==> config.mk <==
export PLATFORM = ihp-sg13g2
export DESIGN_NAME = alu_exec_unit
export DESIGN_NICKNAME = d
export VERILOG_FILES = /design/src/rtl/alu_exec_unit.sv
export SDC_FILE = /design/constraint.sdc
export NUM_CORES = 1
export LEC_CHECK = 0
export BUFFER_PORTS_ARGS = -buffer_cell sg13g2_buf_2
export CORE_MARGIN = 20
export CORE_UTILIZATION = 24
export CTS_CLUSTER_SIZE = 6
export DETAILED_ROUTE_END_ITERATION = 7
export GPL_ROUTABILITY_DRIVEN = 1
export GPL_TIMING_DRIVEN = 0
export PLACE_DENSITY_LB_ADDON = 0.1
export SLEW_MARGIN = 20
export SYNTH_ARGS = -nofsm -noshare
export SYNTH_HDL_FRONTEND = slang
export SYNTH_SLANG_ARGS = --single-unit
==> constraint.sdc <==
create_clock -name clk -period 8 [get_ports clk]
set_input_delay 1.6 -clock clk [delete_from_list [all_inputs] [get_ports clk]]
set_output_delay 1.6 -clock clk [all_outputs]
set_load 0.01 [all_outputs]
==> src/rtl/alu_exec_unit.sv <==
// Registered execute unit: RV32I/RV64I register-ALU ops plus iterative
// MUL/DIVU/REMU behind valid/ready handshakes on both sides.
module alu_exec_unit #(
  parameter int XLEN     = 32,
  parameter bit ENABLE_M = 1'b1
) (
  input  logic            clk,
  input  logic            rst_n,
  input  logic            in_valid,
  output logic            in_ready,
  input  logic [1:0]      aluop,
  input  logic [6:0]      op,
  input  logic [2:0]      funct3,
  input  logic [6:0]      funct7,
  input  logic [XLEN-1:0] a,
  input  logic [XLEN-1:0] b,
  output logic            out_valid,
  input  logic            out_ready,
  output logic [XLEN-1:0] result,
  output logic            zero,
  output logic            illegal
);

  localparam int SW = $clog2(XLEN);

  typedef enum logic [1:0] {
    S_IDLE,
    S_BUSY,
    S_DONE
  } state_t;

  typedef enum logic [3:0] {
    K_ADD, K_SUB, K_SLL, K_SLT,
    K_SLTU, K_XOR, K_SRL, K_SRA,
    K_OR, K_AND, K_MUL, K_DIVU,
    K_REMU, K_ILL
  } kind_t;

  state_t          r_state;
  state_t          w_state_nx;
  kind_t           w_kind;
  kind_t           r_mkind;
  logic            w_m;
  logic            w_is_m;
  logic            w_acc;
  logic            w_last;
  logic [SW-1:0]   w_shamt;
  logic [XLEN-1:0] w_base;
  logic [SW-1:0]   r_cnt;
  logic [XLEN-1:0] r_opa;
  logic [XLEN-1:0] r_opb;
  logic [XLEN-1:0] r_acc;
  logic [XLEN-1:0] r_result;
  logic            r_zero;
  logic            r_illegal;
  logic [XLEN-1:0] w_mul_acc;
  logic [XLEN:0]   w_rs;
  logic            w_ge;
  logic [XLEN-1:0] w_diff;
  logic [XLEN-1:0] w_rem_nx;
  logic [XLEN-1:0] w_quo_nx;
  logic [XLEN-1:0] w_mres;
  logic            w_unused;

  // only the R-type bit of the opcode matters here
  assign w_unused = ^{op[6], op[4:0]};

  assign in_ready  = (r_state == S_IDLE);
  assign out_valid = (r_state == S_DONE);
  assign result    = r_result;
  assign zero      = r_zero;
  assign illegal   = r_illegal;

  assign w_acc   = in_valid && in_ready;
  assign w_m     = op[5] && (funct7 == 7'b0000001);
  assign w_shamt = b[SW-1:0];
  assign w_last  = (r_cnt == SW'(XLEN - 1));

  always_comb begin
    w_kind = K_ILL;
    unique case (aluop)
      2'b00: w_kind = K_ADD;
      2'b01: w_kind = K_SUB;
      2'b11: w_kind = K_ILL;
      2'b10: begin
        if (w_m) begin
          if (ENABLE_M) begin
            unique case (funct3)
              3'b000:  w_kind = K_MUL;
              3'b101:  w_kind = K_DIVU;
              3'b111:  w_kind = K_REMU;
              default: w_kind = K_ILL;
            endcase
          end
        end else begin
          unique case (funct3)
            3'b000: w_kind = (op[5] && funct7[5]) ? K_SUB : K_ADD;
            3'b001: w_kind = K_SLL;
            3'b010: w_kind = K_SLT;
            3'b011: w_kind = K_SLTU;
            3'b100: w_kind = K_XOR;
            3'b101: w_kind = funct7[5] ? K_SRA : K_SRL;
            3'b110: w_kind = K_OR;
            3'b111: w_kind = K_AND;
          endcase
        end
      end
    endcase
  end

  assign w_is_m = (w_kind == K_MUL) || (w_kind == K_DIVU)
               || (w_kind == K_REMU);

  always_comb begin
    w_base = '0;
    unique case (w_kind)
      K_ADD:   w_base = a + b;
      K_SUB:   w_base = a - b;
      K_SLL:   w_base = a << w_shamt;
      K_SLT:   w_base = XLEN'($signed(a) < $signed(b));
      K_SLTU:  w_base = XLEN'(a < b);
      K_XOR:   w_base = a ^ b;
      K_SRL:   w_base = a >> w_shamt;
      K_SRA:   w_base = $signed(a) >>> w_shamt;
      K_OR:    w_base = a | b;
      K_AND:   w_base = a & b;
      default: w_base = '0;
    endcase
  end

  // r_opa is the shifted multiplicand for MUL and the dividend/quotient
  // shift register for division; r_acc is product or partial remainder
  assign w_mul_acc = r_acc + (r_opb[0] ? r_opa : '0);
  assign w_rs      = {r_acc, r_opa[XLEN-1]};
  assign w_ge      = (w_rs >= {1'b0, r_opb});
  assign w_diff    = w_rs[XLEN-1:0] - r_opb;
  assign w_rem_nx  = w_ge ? w_diff : w_rs[XLEN-1:0];
  assign w_quo_nx  = {r_opa[XLEN-2:0], w_ge};

  always_comb begin
    w_mres = w_rem_nx;
    if (r_mkind == K_MUL)
      w_mres = w_mul_acc;
    else if (r_mkind == K_DIVU)
      w_mres = w_quo_nx;
  end

  always_comb begin
    w_state_nx = r_state;
    unique case (r_state)
      S_IDLE:
        if (w_acc)
          w_state_nx = w_is_m ? S_BUSY : S_DONE;
      S_BUSY:
        if (w_last)
          w_state_nx = S_DONE;
      S_DONE:
        if (out_ready)
          w_state_nx = S_IDLE;
      default: w_state_nx = S_IDLE;
    endcase
  end

  always_ff @(posedge clk or negedge rst_n) begin
    if (!rst_n)
      r_state <= S_IDLE;
    else
      r_state <= w_state_nx;
  end

  always_ff @(posedge clk or negedge rst_n) begin
    if (!rst_n) begin
      r_cnt     <= '0;
      r_opa     <= '0;
      r_opb     <= '0;
      r_acc     <= '0;
      r_mkind   <= K_ADD;
      r_result  <= '0;
      r_zero    <= 1'b0;
      r_illegal <= 1'b0;
    end else begin
      unique case (r_state)
        S_IDLE: begin
          if (w_acc) begin
            r_opa   <= a;
            r_opb   <= b;
            r_acc   <= '0;
            r_cnt   <= '0;
            r_mkind <= w_kind;
            if (!w_is_m) begin
              r_result  <= w_base;
              r_zero    <= (w_base == '0);
              r_illegal <= (w_kind == K_ILL);
            end
          end
        end
        S_BUSY: begin
          r_cnt <= r_cnt + SW'(1);
          if (r_mkind == K_MUL) begin
            r_acc <= w_mul_acc;
            r_opa <= r_opa << 1;
            r_opb <= r_opb >> 1;
          end else begin
            r_acc <= w_rem_nx;
            r_opa <= w_quo_nx;
          end
          if (w_last) begin
            r_result  <= w_mres;
            r_zero    <= (w_mres == '0);
            r_illegal <= 1'b0;
          end
        end
        default: ;
      endcase
    end
  end

endmodule

==> results of run 1 <==
[how the worst max path moves through the flow]
stage / start / end / slack [ns] / cells after the start
after floorplan: b[0] / zero / 3.49 / 17
after global placement: b[0] / zero / 2.23 / 18
after detailed placement: b[0] / zero / 1.35 / 23
after CTS: b[0] / zero / 1.74 / 23
after global routing: b[0] / zero / 1.39 / 23
final: b[0] / zero / 1.66 / 23
[where the power goes]
part           internal, W  switching [W]  total, W
Combinational     0.000745        0.00157   0.00232
Sequential         0.00129      0.0000743   0.00136
Clock             0.000892       0.000359   0.00126
[final cells by class]
type                       count  area (um^2)
buffer                       492         4370
clock buffer                  49         2220
clock inverter                13         70.8
fill                       12300       124000
inverter                     131          729
multi-input combinational   2835        29300
sequential                   141         6910
timing repair buffer         374         2830
[worst register-to-register path, stage by stage, from the launching register on]
cell	delay (ns)
dfrbpq_1	0.19
buf_8	0.10
buf_1	0.26
buf_4	0.21
buf_1	0.26
buf_2	0.20
buf_1	0.28
buf_2	0.18
buf_1	0.25
buf_2	0.19
buf_1	0.23
buf_1	0.23
buf_1	0.35
buf_1	0.28
buf_1	0.42
buf_1	0.26
buf_1	0.24
a221oi_1	0.15
a221oi_1	0.26
and2_1	0.16
nand4_1	0.11
nor4_1	0.44
nand4_1	0.24
o21ai_1	0.15
a21o_1	0.10
[placed cells by master, fill, tap and decap left out, drive strengths merged, types with 79 or more instances in the layout]
cell type / netlist / routed
a22oi: 97 / 97
inv: 131 / 144
dfrbpq: 141 / 141
nand2b: 94 / 94
xnor2: 115 / 115
o21ai: 473 / 473
nor2: 331 / 331
a221oi: 87 / 87
nor3: 79 / 79
nand3: 133 / 133
a21oi: 322 / 322
mux2: 110 / 110
nand2: 419 / 419
and2: 92 / 92
buf: 492 / 915
[per-layer routing]
layer   wire length (um)  up-vias  GRT usage [%]
Metal1                 -    13500              -
Metal5               518        -         0.0373
Metal4             14800       52          0.972
Metal2             93300    14400           28.3
Metal3             88100     1446           19.2
[stage by stage]
step           cells  util (%)  setup WS, ns  power, W  hold slack, ns
2_1_floorplan   3599         -          3.49   0.00267           0.270
3_3_place_gp    3660      24.5          2.23   0.00353           0.274
3_5_place_dp    3973      25.8          1.35   0.00366           0.277
4_1_cts         4035      27.2          1.74   0.00492           0.285
5_1_grt         4035      27.2          1.39   0.00518           0.295
6_report        4035      27.2          1.66   0.00494           0.280
[flip-flops by register name (all words and copies together) (netlist names)]
signal	cells
r_acc	32
r_opa	32
r_opb	32
result	32
r_cnt	5
r_mkind	4
r_state	2
illegal	1
zero	1
[cell families after synthesis]
kind of cell	after synthesis	synth area share, %
AND/OR/NAND/NOR	1442	29.8
XOR/XNOR	181	6.36
flip-flops	141	16.7
multiplexers	160	9.44
AO/OA/AOI/OAI	1052	25.4
buffers and inverters	623	12.3
==> metrics.md, run 1 <==
| Metric | Value |
|---|---|
| Outcome | complete, but fails checks |
| Failing checks | fanout limit |
| Die area | 207000 um^2 |
| Worst clock skew | 0.0167 ns |
| Number of synthesized register bits | 141 |
| Final max-slew violation count | 0 |
| Worst ir drop on vdd | 2000 uV |
| Top post-synthesis cells by area | dfrbpq_1 (17%), o21ai_1 (10%), nand2_1 (7.3%) |
| GR Overflow Total | 0 |
| Post-Route WL | 197 mm |
| R2r setup slk | 2.15 ns |
| I/O pins | 123 |
| Number of CTS-inserted buffers | 49 |
| Synthesized Nets | 3686 |
| WP data arrival | 6.52 ns |
| Area after DPL | 44200 um^2 |
| Hold Crit Depth | 2 |
| Setup bufs post-CTS | 0 |
| Reg-to-Reg End | zero |
| Worst-path cell chain | buf_8 -> buf_4 -> buf_1 -> buf_2 -> buf_1 -> buf_2 -> buf_1 -> buf_2 -> buf_1 -> mux4_1 -> and2_1 -> a21oi_1 -> o21ai_1 -> a22oi_1 -> nand4_1 -> nor4_1 -> nand4_1 -> nor4_1 -> and4_1 -> and4_1 -> and4_1 -> and3_1 -> a21o_1 |
| Die Ht | 455 um |
| Htree depth | 5 |
| Slowest CP cell | nand4_1 |
| Critical path class | in2reg |
| RSZ-0062 raised after global routing | no |
| Critical Path Sink Type | flip-flop |
| Drt pass-1 iters | 5 |
| Pleak | 7900 nW |
| Pins over their fanout limit | 1 |
| Worst-Margin Slew | 0.909 ns |
| Worst-skew pair later-pin latency | 0.31 ns |
| Final non-filler cell area | 46500 um^2 |
| Detail Placement HPWL | 168 mm |
| Largest net degree at the start of global routing | 17 |
| Relative slew slack | 63.7% |
| Clk slew on worst S/H paths | 0.02 ns |
| Maximum clock path buffer count | 3 |
| CTS root buffer | buf_16 |
| Post-CTS resize count | 0 |
| Synth Cell Area | 41300 um^2 |
| Crit path buffers/inverters | 9 |
| Starting Density | 24.2% |
| Crit-path most repeated cell | buf_1 |
| Unique masters post-synth | 40 |
| Global Route Usage Sum | 11.9% |
| Routed vias/inst | 7.27 |
| Mean Syn Cell Area | 11.5 um^2 |
| Peak Freq | 0.158 GHz |
| Die Wd | 455 um |
| Synth-to-layout area growth | 12.4% |
| Yosys warnings | 1 |
| Tmin final | 6.34 ns |
| RR Startpoint | r_opb[0] |
| ANT nets after route | 0 |
| Crit path launch type | input port |
| Setup TNS | 0 ns |
| HP Class | reg2reg |
| Min-delay src | result[7] |
| Wire per inst | 48.8 um |
| Via count | 29300 |
| Hold Vio Cnt, Final | 0 |
| Setup-failing EPs final | 0 |
| CP top delay family | buffers and inverters |
| Most frequent cell after synthesis | o21ai_1 |
| Residual DRC count | 0 |
| Iter 0 DRT Violations | 2824 |
| Critical Path RT | 8.18 ns |
| Commonest cells in the netlist | o21ai_1 (473), nand2_1 (417), buf_1 (332), nor2_1 (330), a21oi_1 (316) |
| Vias in the first global route | 28200 |
| Max-cap violations | 0 |
| Critical path peak fanout | 8 |
| Gate Count Post-Synth | 3599 |
| Clock Sinks | 141 |
| Port bufs | 61 |
| Cell Pwr Density | 106 nW/um^2 |
| Core Area | 171000 um^2 |
| Hold worst-path end | result[7] |
| Tap Cells | 0 |
| Number of antenna violations at the first check in global routing | 3 |
| Post-CTS Hold Buffers | 0 |
| Register area share after synthesis | 16.7% |
| Antenna Cells | 0 |
| Area leader, netlist | dfrbpq_1 |
| Final period util | 79.3% |
| First-pass GRT wire length | 264 mm |
| CTS tree | done |
| Num rows | 109 |
| Yosys top cell area share | 16.7% |
| Main synth FF type | dfrbpq_1 |
| Routability cong. | 0.542 |
| CP max stage delay | 0.45 ns |
| Nets | 4111 |
| Share of cells above drive strength 1 | 7.31% |
| R2R depth | 24 |
No activity file was read; power rests on OpenSTA's default activity.
==> inputs of run 2 (changes only) <==
Settings changed: ABC_AREA set to 1.
Clock period 8 ns to 6.4 ns, I/O delays scaled along.
==> metrics.md, run 2 <==
| Metric | Value |
|---|---|
| Pleak | 6270 nW (-21%) |
| FF+latch area | 6910 um^2 (unchanged) |
| Crit path buffers/inverters | 12 (+3) |
| Most frequent cells in the layout | nand2_1 (572), nor2_1 (381), a21oi_1 (350) |
| HP Class | reg2reg |
| Routability cong. | 0.530 (-2.2%) |
| Area after DPL | 35200 um^2 (-20%) |
| Number of CTS-inserted buffers | 49 (unchanged) |
| RSZ-0062 raised after global routing | no |
| Max-cap violations | 0 (unchanged) |
| Register area share after synthesis | 20.7% (+4.0 points) |
| Wire per inst | 41.9 um (-14%) |
| Core Area | 136000 um^2 (-20%) |
| Most frequent cell after synthesis | nand2_1 |
| Crit path launch type | input port |
| Die Wd | 413 um (-9.3%) |
| Iter 0 DRT Violations | 1684 (-40%) |
| Post-layout util | 27.5% (+0.34 points) |
| Worst-Margin Slew | 0.896 ns (-0.0135 ns) |
| Final Non-Filler Cells | 3464 (-14%) |
| Maximum clock path buffer count | 3 (unchanged) |
| Yosys top cell area share | 20.7% (+4.0 points) |
| Yosys warnings | 1 (unchanged) |
| Synth Cell Area | 33300 um^2 (-19%) |
| Inst Count DP | 3402 (-14%) |
| Final non-filler cell area | 37500 um^2 (-19%) |
| CTS tree | done |
| Via count | 22700 (-23%) |
| Critical path class | in2reg |
| GR Overflow Total | 0 (unchanged) |
| Global Route Usage Sum | 10.8% (-1.1 points) |
| Setup TNS | 0 ns (unchanged) |
| Nets | 3540 (-14%) |
| Number of synthesized register bits | 141 (unchanged) |
| Fillers | 9959 (-19%) |
| Unique masters post-synth | 38 (-5.0%) |
| Htree depth | 5 (unchanged) |
| Residual DRC count | 0 (unchanged) |
| Share of cells above drive strength 1 | 12.7% (+5.4 points) |
| First-pass GRT wire length | 198 mm (-25%) |
| Cell Pwr Density | 144 nW/um^2 (+36%) |
| Hold Vio Cnt, Final | 0 (unchanged) |
| Synth-to-layout area growth | 12.7% |
| Outcome | complete, but fails checks |
| Die Ht | 413 um (-9.3%) |
| Area of the multi-input gates | 22000 um^2 (-25%) |
| Die area | 170000 um^2 (-18%) |
| Crit-path most repeated cell | buf_1 |
| Commonest cells in the netlist | nand2_1 (572), nor2_1 (381), a21oi_1 (350), o21ai_1 (336), inv_1 (332) |
| Post-CTS Hold Buffers | 0 (unchanged) |
| Number of antenna violations at the first check in global routing | 2 (-1) |
| Worst ir drop on vdd | 7630 uV (+280%) |
| ANT nets after route | 0 (unchanged) |
| Mean Syn Cell Area | 10.6 um^2 (-8.0%) |
| Antenna Cells | 0 (unchanged) |
| Clock Sinks | 141 (unchanged) |
| CP top delay family | buffers and inverters |
| Relative slew slack | 64.3% (+0.54 points) |
| Critical path peak fanout | 8 (unchanged) |
| Gate Count Post-Synth | 3154 (-12%) |
| I/O pins | 123 (unchanged) |
| Final period util | 83.1% |
| Critical Path RT | 6.58 ns (-1.60 ns) |
| Num rows | 97 (-11%) |
| Top post-synthesis cells by area | dfrbpq_1 (21%), nand2_1 (12%), a21oi_1 (9.5%) |
| Largest net degree at the start of global routing | 17 (unchanged) |
| Post-CTS resize count | 0 (unchanged) |
| Post-Route WL | 145 mm (-26%) |
| Port bufs | 75 (+23%) |
| Peak Freq | 0.188 GHz |
| Detail Placement HPWL | 126 mm (-25%) |
| Synthesized Nets | 3241 (-12%) |
| Tmin final | 5.32 ns |
| Main synth FF type | dfrbpq_1 |
| Critical Path Sink Type | flip-flop |
| Drt pass-1 iters | 5 (unchanged) |
| Failing checks | fanout limit |
| CTS root buffer | buf_16 |
| Most common cell after layout, fill and taps aside | nand2_1 |
| CP max stage delay | 0.30 ns (-0.15 ns) |
| Setup-failing EPs final | 0 (unchanged) |
| Area leader, netlist | dfrbpq_1 |
| Starting Density | 24.4% (+0.23 points) |
| Routed vias/inst | 6.55 (-9.8%) |
| Worst-skew pair later-pin latency | 0.30 ns (about the same) |
| WP data arrival | 5.50 ns (-1.02 ns) |
| Setup bufs post-CTS | 0 (unchanged) |
| Slowest CP cell | buf_1 |
| Tap Cells | 0 (unchanged) |
| Final max-slew violation count | 0 (unchanged) |
| Clk slew on worst S/H paths | 0.02 ns (about the same) |
| Worst clock skew | 0.00508 ns (-0.0116 ns) |
| Pins over their fanout limit | 1 (unchanged) |
| Vias in the first global route | 22500 (-20%) |
## run 2: cell types whose count changed after synthesis, sizes merged, moves of 50 or more
cell,change
inv,+220
mux2,-85
mux4,-50
o21ai,-137
buf,-283
nand2,+326
nor2,+78
and2,-78
xnor2,-82
a22oi,-52
a221oi,-65
## run 2: area by class of cell
cell class	count	area share, %
clock buffer	49	5.92
timing repair buffer	248	5.16
clock inverter	13	0.189
multi-input combinational	2453	58.6
sequential	141	18.4
buffer	209	6.32
inverter	351	5.41
## run 2: per-layer routing
layer   GRT usage [%]  wire length [um]  vias up
Metal5              0                90        -
Metal4          0.988              9510       16
Metal3           17.0             63200      783
Metal2           26.3             72400    10900
Metal1              -                 -    11000
## run 2: worst reg2reg max path: cells and delay by family, from the launching register on
kind	cells	stage delay [ns]
buffers and inverters	13	2.88
AND/OR/NAND/NOR	5	1.11
flip-flops	1	0.18
AO/OA/AOI/OAI	1	0.05
## run 2: cells by family after synthesis
family	after synthesis	share of synthesized area, %
xor+xnor	59	2.57
buf+inv	560	13.2
mux	25	1.36
flops	141	20.7
compound gates	784	22.3
simple gates	1585	39.8
## run 2: worst paths after layout
check                           startpoint          to  slack [ns]  cells past startpoint
max in group asynchronous            rst_n   r_opa[12]        4.02                      5
min in group asynchronous            rst_n   r_acc[25]        1.36                      2
worst max register to register  r_mkind[1]    r_opb[8]        2.03                     19
worst min-delay path            result[14]  result[14]        0.29                      2
worst max-delay path                  b[3]        zero        1.08                     32
worst min register to register  result[14]  result[14]        0.29                      2
## run 2: power by group
| part | total [W] | internal, W | switching [W] |
|---|---|---|---|
| registers | 0.00181 | 0.00162 | 0.000189 |
| clock network | 0.00156 | 0.00111 | 0.000440 |
| logic | 0.00204 | 0.000636 | 0.00141 |
## run 2: through the flow
stage               hold slack (ns)  setup WS, ns  power [W]
floorplan                     0.278          2.40    0.00294
CTS                           0.292          1.15    0.00542
global placement              0.280          1.33    0.00373
detailed placement            0.283         0.823    0.00386
finish                        0.294          1.08    0.00541
global route                  0.310         0.814    0.00570
==> inputs of run 3 (changes only) <==
Settings changed: ABC_AREA 1 to 0.
Clock period 6.4 ns to 4.65 ns, I/O delays scaled along.
==> metrics.md, run 3 (same netlist as run 1, synthesis figures left out) <==
| Metric | Value |
|---|---|
| HP Class | reg2reg |
| Metal2 wire length | 92.6 mm (+28%) |
| Detail Placement HPWL | 168 mm (+33%) |
| Nets | 4136 (+17%) |
| Core Area | 171000 um^2 (+25%) |
| Final setup margin | 0.0186 ns (-1.07 ns) |
| Critical Path RT | 4.83 ns (-1.75 ns) |
| Clk slew on worst S/H paths | 0.02 ns (about the same) |
| First-pass GRT wire length | 265 mm (+34%) |
| Metal3 usage | 19.2% (+2.1 points) |
| Tmin final | 4.63 ns |
| Number of CTS-inserted buffers | 49 (unchanged) |
| Worst-skew pair later-pin latency | 0.31 ns (about the same) |
| Failing checks | fanout limit |
| Cell Pwr Density | 182 nW/um^2 (+26%) |
| Metal3 wire length | 87.8 mm (+39%) |
| Die area | 207000 um^2 (+22%) |
| Inst Count DP | 3973 (+17%) |
| R2r setup slk | 0.18 ns (-1.85 ns) |
| I/O pins | 123 (unchanged) |
| Vias in the first global route | 28300 (+26%) |
| Pre-CTS setup slack | -1.33 ns (-2.15 ns) |
| Final period util | 99.6% |
| Tap Cells | 0 (unchanged) |
| Worst-Margin Slew | 0.622 ns (-0.274 ns) |
| Hold worst-path end | result[17] |
| Min-delay src | result[17] |
| Setup-failing EPs final | 0 (unchanged) |
| Area of the multi-input gates | 29400 um^2 (+34%) |
| Num rows | 109 (+12%) |
| Iter 0 DRT Violations | 2716 (+61%) |
| GRT Metal2 Usage | 28.4% (+2.1 points) |
| CP max stage delay | 0.32 ns (+0.02 ns) |
| Worst clock skew | 0.0168 ns (+0.0117 ns) |
| Global Route Usage Sum | 11.9% (+1.1 points) |
| CTS tree | done |
| Via count | 29500 (+30%) |
| Worst ir drop on vdd | 3420 uV (-55%) |
| Gr busiest metal | Metal2 |
| Share of cells above drive strength 1 | 8.74% (-4.0 points) |
| R2R depth | 24 (+5) |
| Most frequent cells in the layout | buf_1 (621), o21ai_1 (473), nand2_1 (417) |
| Wire per inst | 48.5 um (+16%) |
| Relative slew slack | 75.2% (+11 points) |
| Htree depth | 5 (unchanged) |
| Max-cap violations | 0 (unchanged) |
| Number of antenna violations at the first check in global routing | 3 (+1) |
| Maximum clock path buffer count | 3 (unchanged) |
| Slowest CP cell | mux4_1 |
| Drt pass-1 iters | 5 (unchanged) |
| GR Overflow Total | 0 (unchanged) |
| CTS root buffer | buf_16 |
| Hold Crit Depth | 2 (unchanged) |
| WP data arrival | 4.81 ns (-0.69 ns) |
| Final Non-Filler Cells | 4064 (+17%) |
| FF+latch area | 6910 um^2 (unchanged) |
| Routability cong. | 0.542 (+2.2%) |
| Hold Vio Cnt, Final | 0 (unchanged) |
| Die Wd | 455 um (+10%) |
| RR Startpoint | r_opb[0] |
| ANT nets after route | 0 (unchanged) |
| Port bufs | 61 (-19%) |
| RSZ-0062 raised after global routing | yes |
| Starting Density | 24.2% (-0.23 points) |
| Residual DRC count | 0 (unchanged) |
| Most common cell after layout, fill and taps aside | buf_1 |
| WL Metal4 | 15.7 mm (+65%) |
| Post-Route WL | 197 mm (+36%) |
| Post-layout util | 27.5% (-0.051 points) |
| Pleak | 7870 nW (+26%) |
| Final max-slew violation count | 0 (unchanged) |
| Worst hold slack | 0.283 ns (-0.0109 ns) |
| Largest net degree at the start of global routing | 17 (unchanged) |
| Die Ht | 455 um (+10%) |
| Critical path peak fanout | 8 (unchanged) |
| Outcome | complete, but fails checks |
| Fillers | 12300 (+23%) |
| Routed vias/inst | 7.25 (+11%) |
| Final non-filler cell area | 46900 um^2 (+25%) |
| Worst-path cell chain | buf_8 -> buf_4 -> buf_4 -> buf_2 -> buf_4 -> buf_2 -> buf_2 -> buf_2 -> buf_4 -> mux4_1 -> mux2_1 -> o21ai_1 -> o21ai_1 -> a21oi_2 -> o21ai_1 -> a221oi_1 -> nand3_1 -> nor4_2 -> and4_1 -> and4_1 -> and4_1 -> and3_1 -> a21o_1 |
| Area after DPL | 44200 um^2 (+25%) |
| Reg-to-Reg End | zero |
| Peak Freq | 0.216 GHz |
| Clock Sinks | 141 (unchanged) |
| Crit path launch type | input port |
| Synth-to-layout area growth | 13.6% |
| Critical path class | in2reg |
| GR Util Metal4 | 0.961% (-0.027 points) |
| Critical Path Sink Type | flip-flop |
| Pins over their fanout limit | 2 (+1) |
==> run 3: where the power goes <==
group	total, W	internal [W]	switching (W)
clock network	0.00216	0.00153	0.000613
logic	0.00403	0.00132	0.00271
registers	0.00235	0.00222	0.000129
==> run 3: cell type report <==
cell class	count	share of cell area, %
flip-flops and latches	141	14.7
inverters	131	1.55
clock buffers	49	4.74
diodes	4	0.0464
repair buffers	399	6.78
multi-input cells	2835	62.7
clock inverters	13	0.151
plain buffers	492	9.31
==> run 3: critical path, delay by kind of cell <==
family,cells,cell delay (ns)
buf+inv,9,1.41
simple gates,6,1.16
mux,2,0.49
compound gates,6,0.82
==> run 3: worst max path at each step <==
stage                        start  slack, ns  endpoint  cells after the start
final                         b[0]       0.02      zero                     23
after global placement        b[0]      -0.45      zero                     18
after floorplan               b[0]       0.81      zero                     17
after CTS                 r_opb[0]      -0.04      zero                     25
after detailed placement      b[0]      -1.33      zero                     23
after global routing          b[0]      -0.06      zero                     22
==> run 3: repair_timing <==
item,4_1_cts,5_1_grt
hold buffers,0,0
setup endpoints to repair,27,18
setup buffers,14,11
cloned,0,0
resized for setup,33,25
pin swaps,7,5
==> run 3: stage by stage <==
step                total power (W)  setup TNS [ns]
floorplan                   0.00460               0
finish                      0.00854               0
global route                0.00897         -0.0592
CTS                         0.00849         -0.0444
detailed placement          0.00630          -14.68
global placement            0.00607          -0.450
==> run 3: layer usage <==
metal	vias to the layer above	share of wire, %
Metal1	13500	-
Metal2	14400	47
Metal3	1518	45
Metal4	79	8.0
Metal5	-	0.43
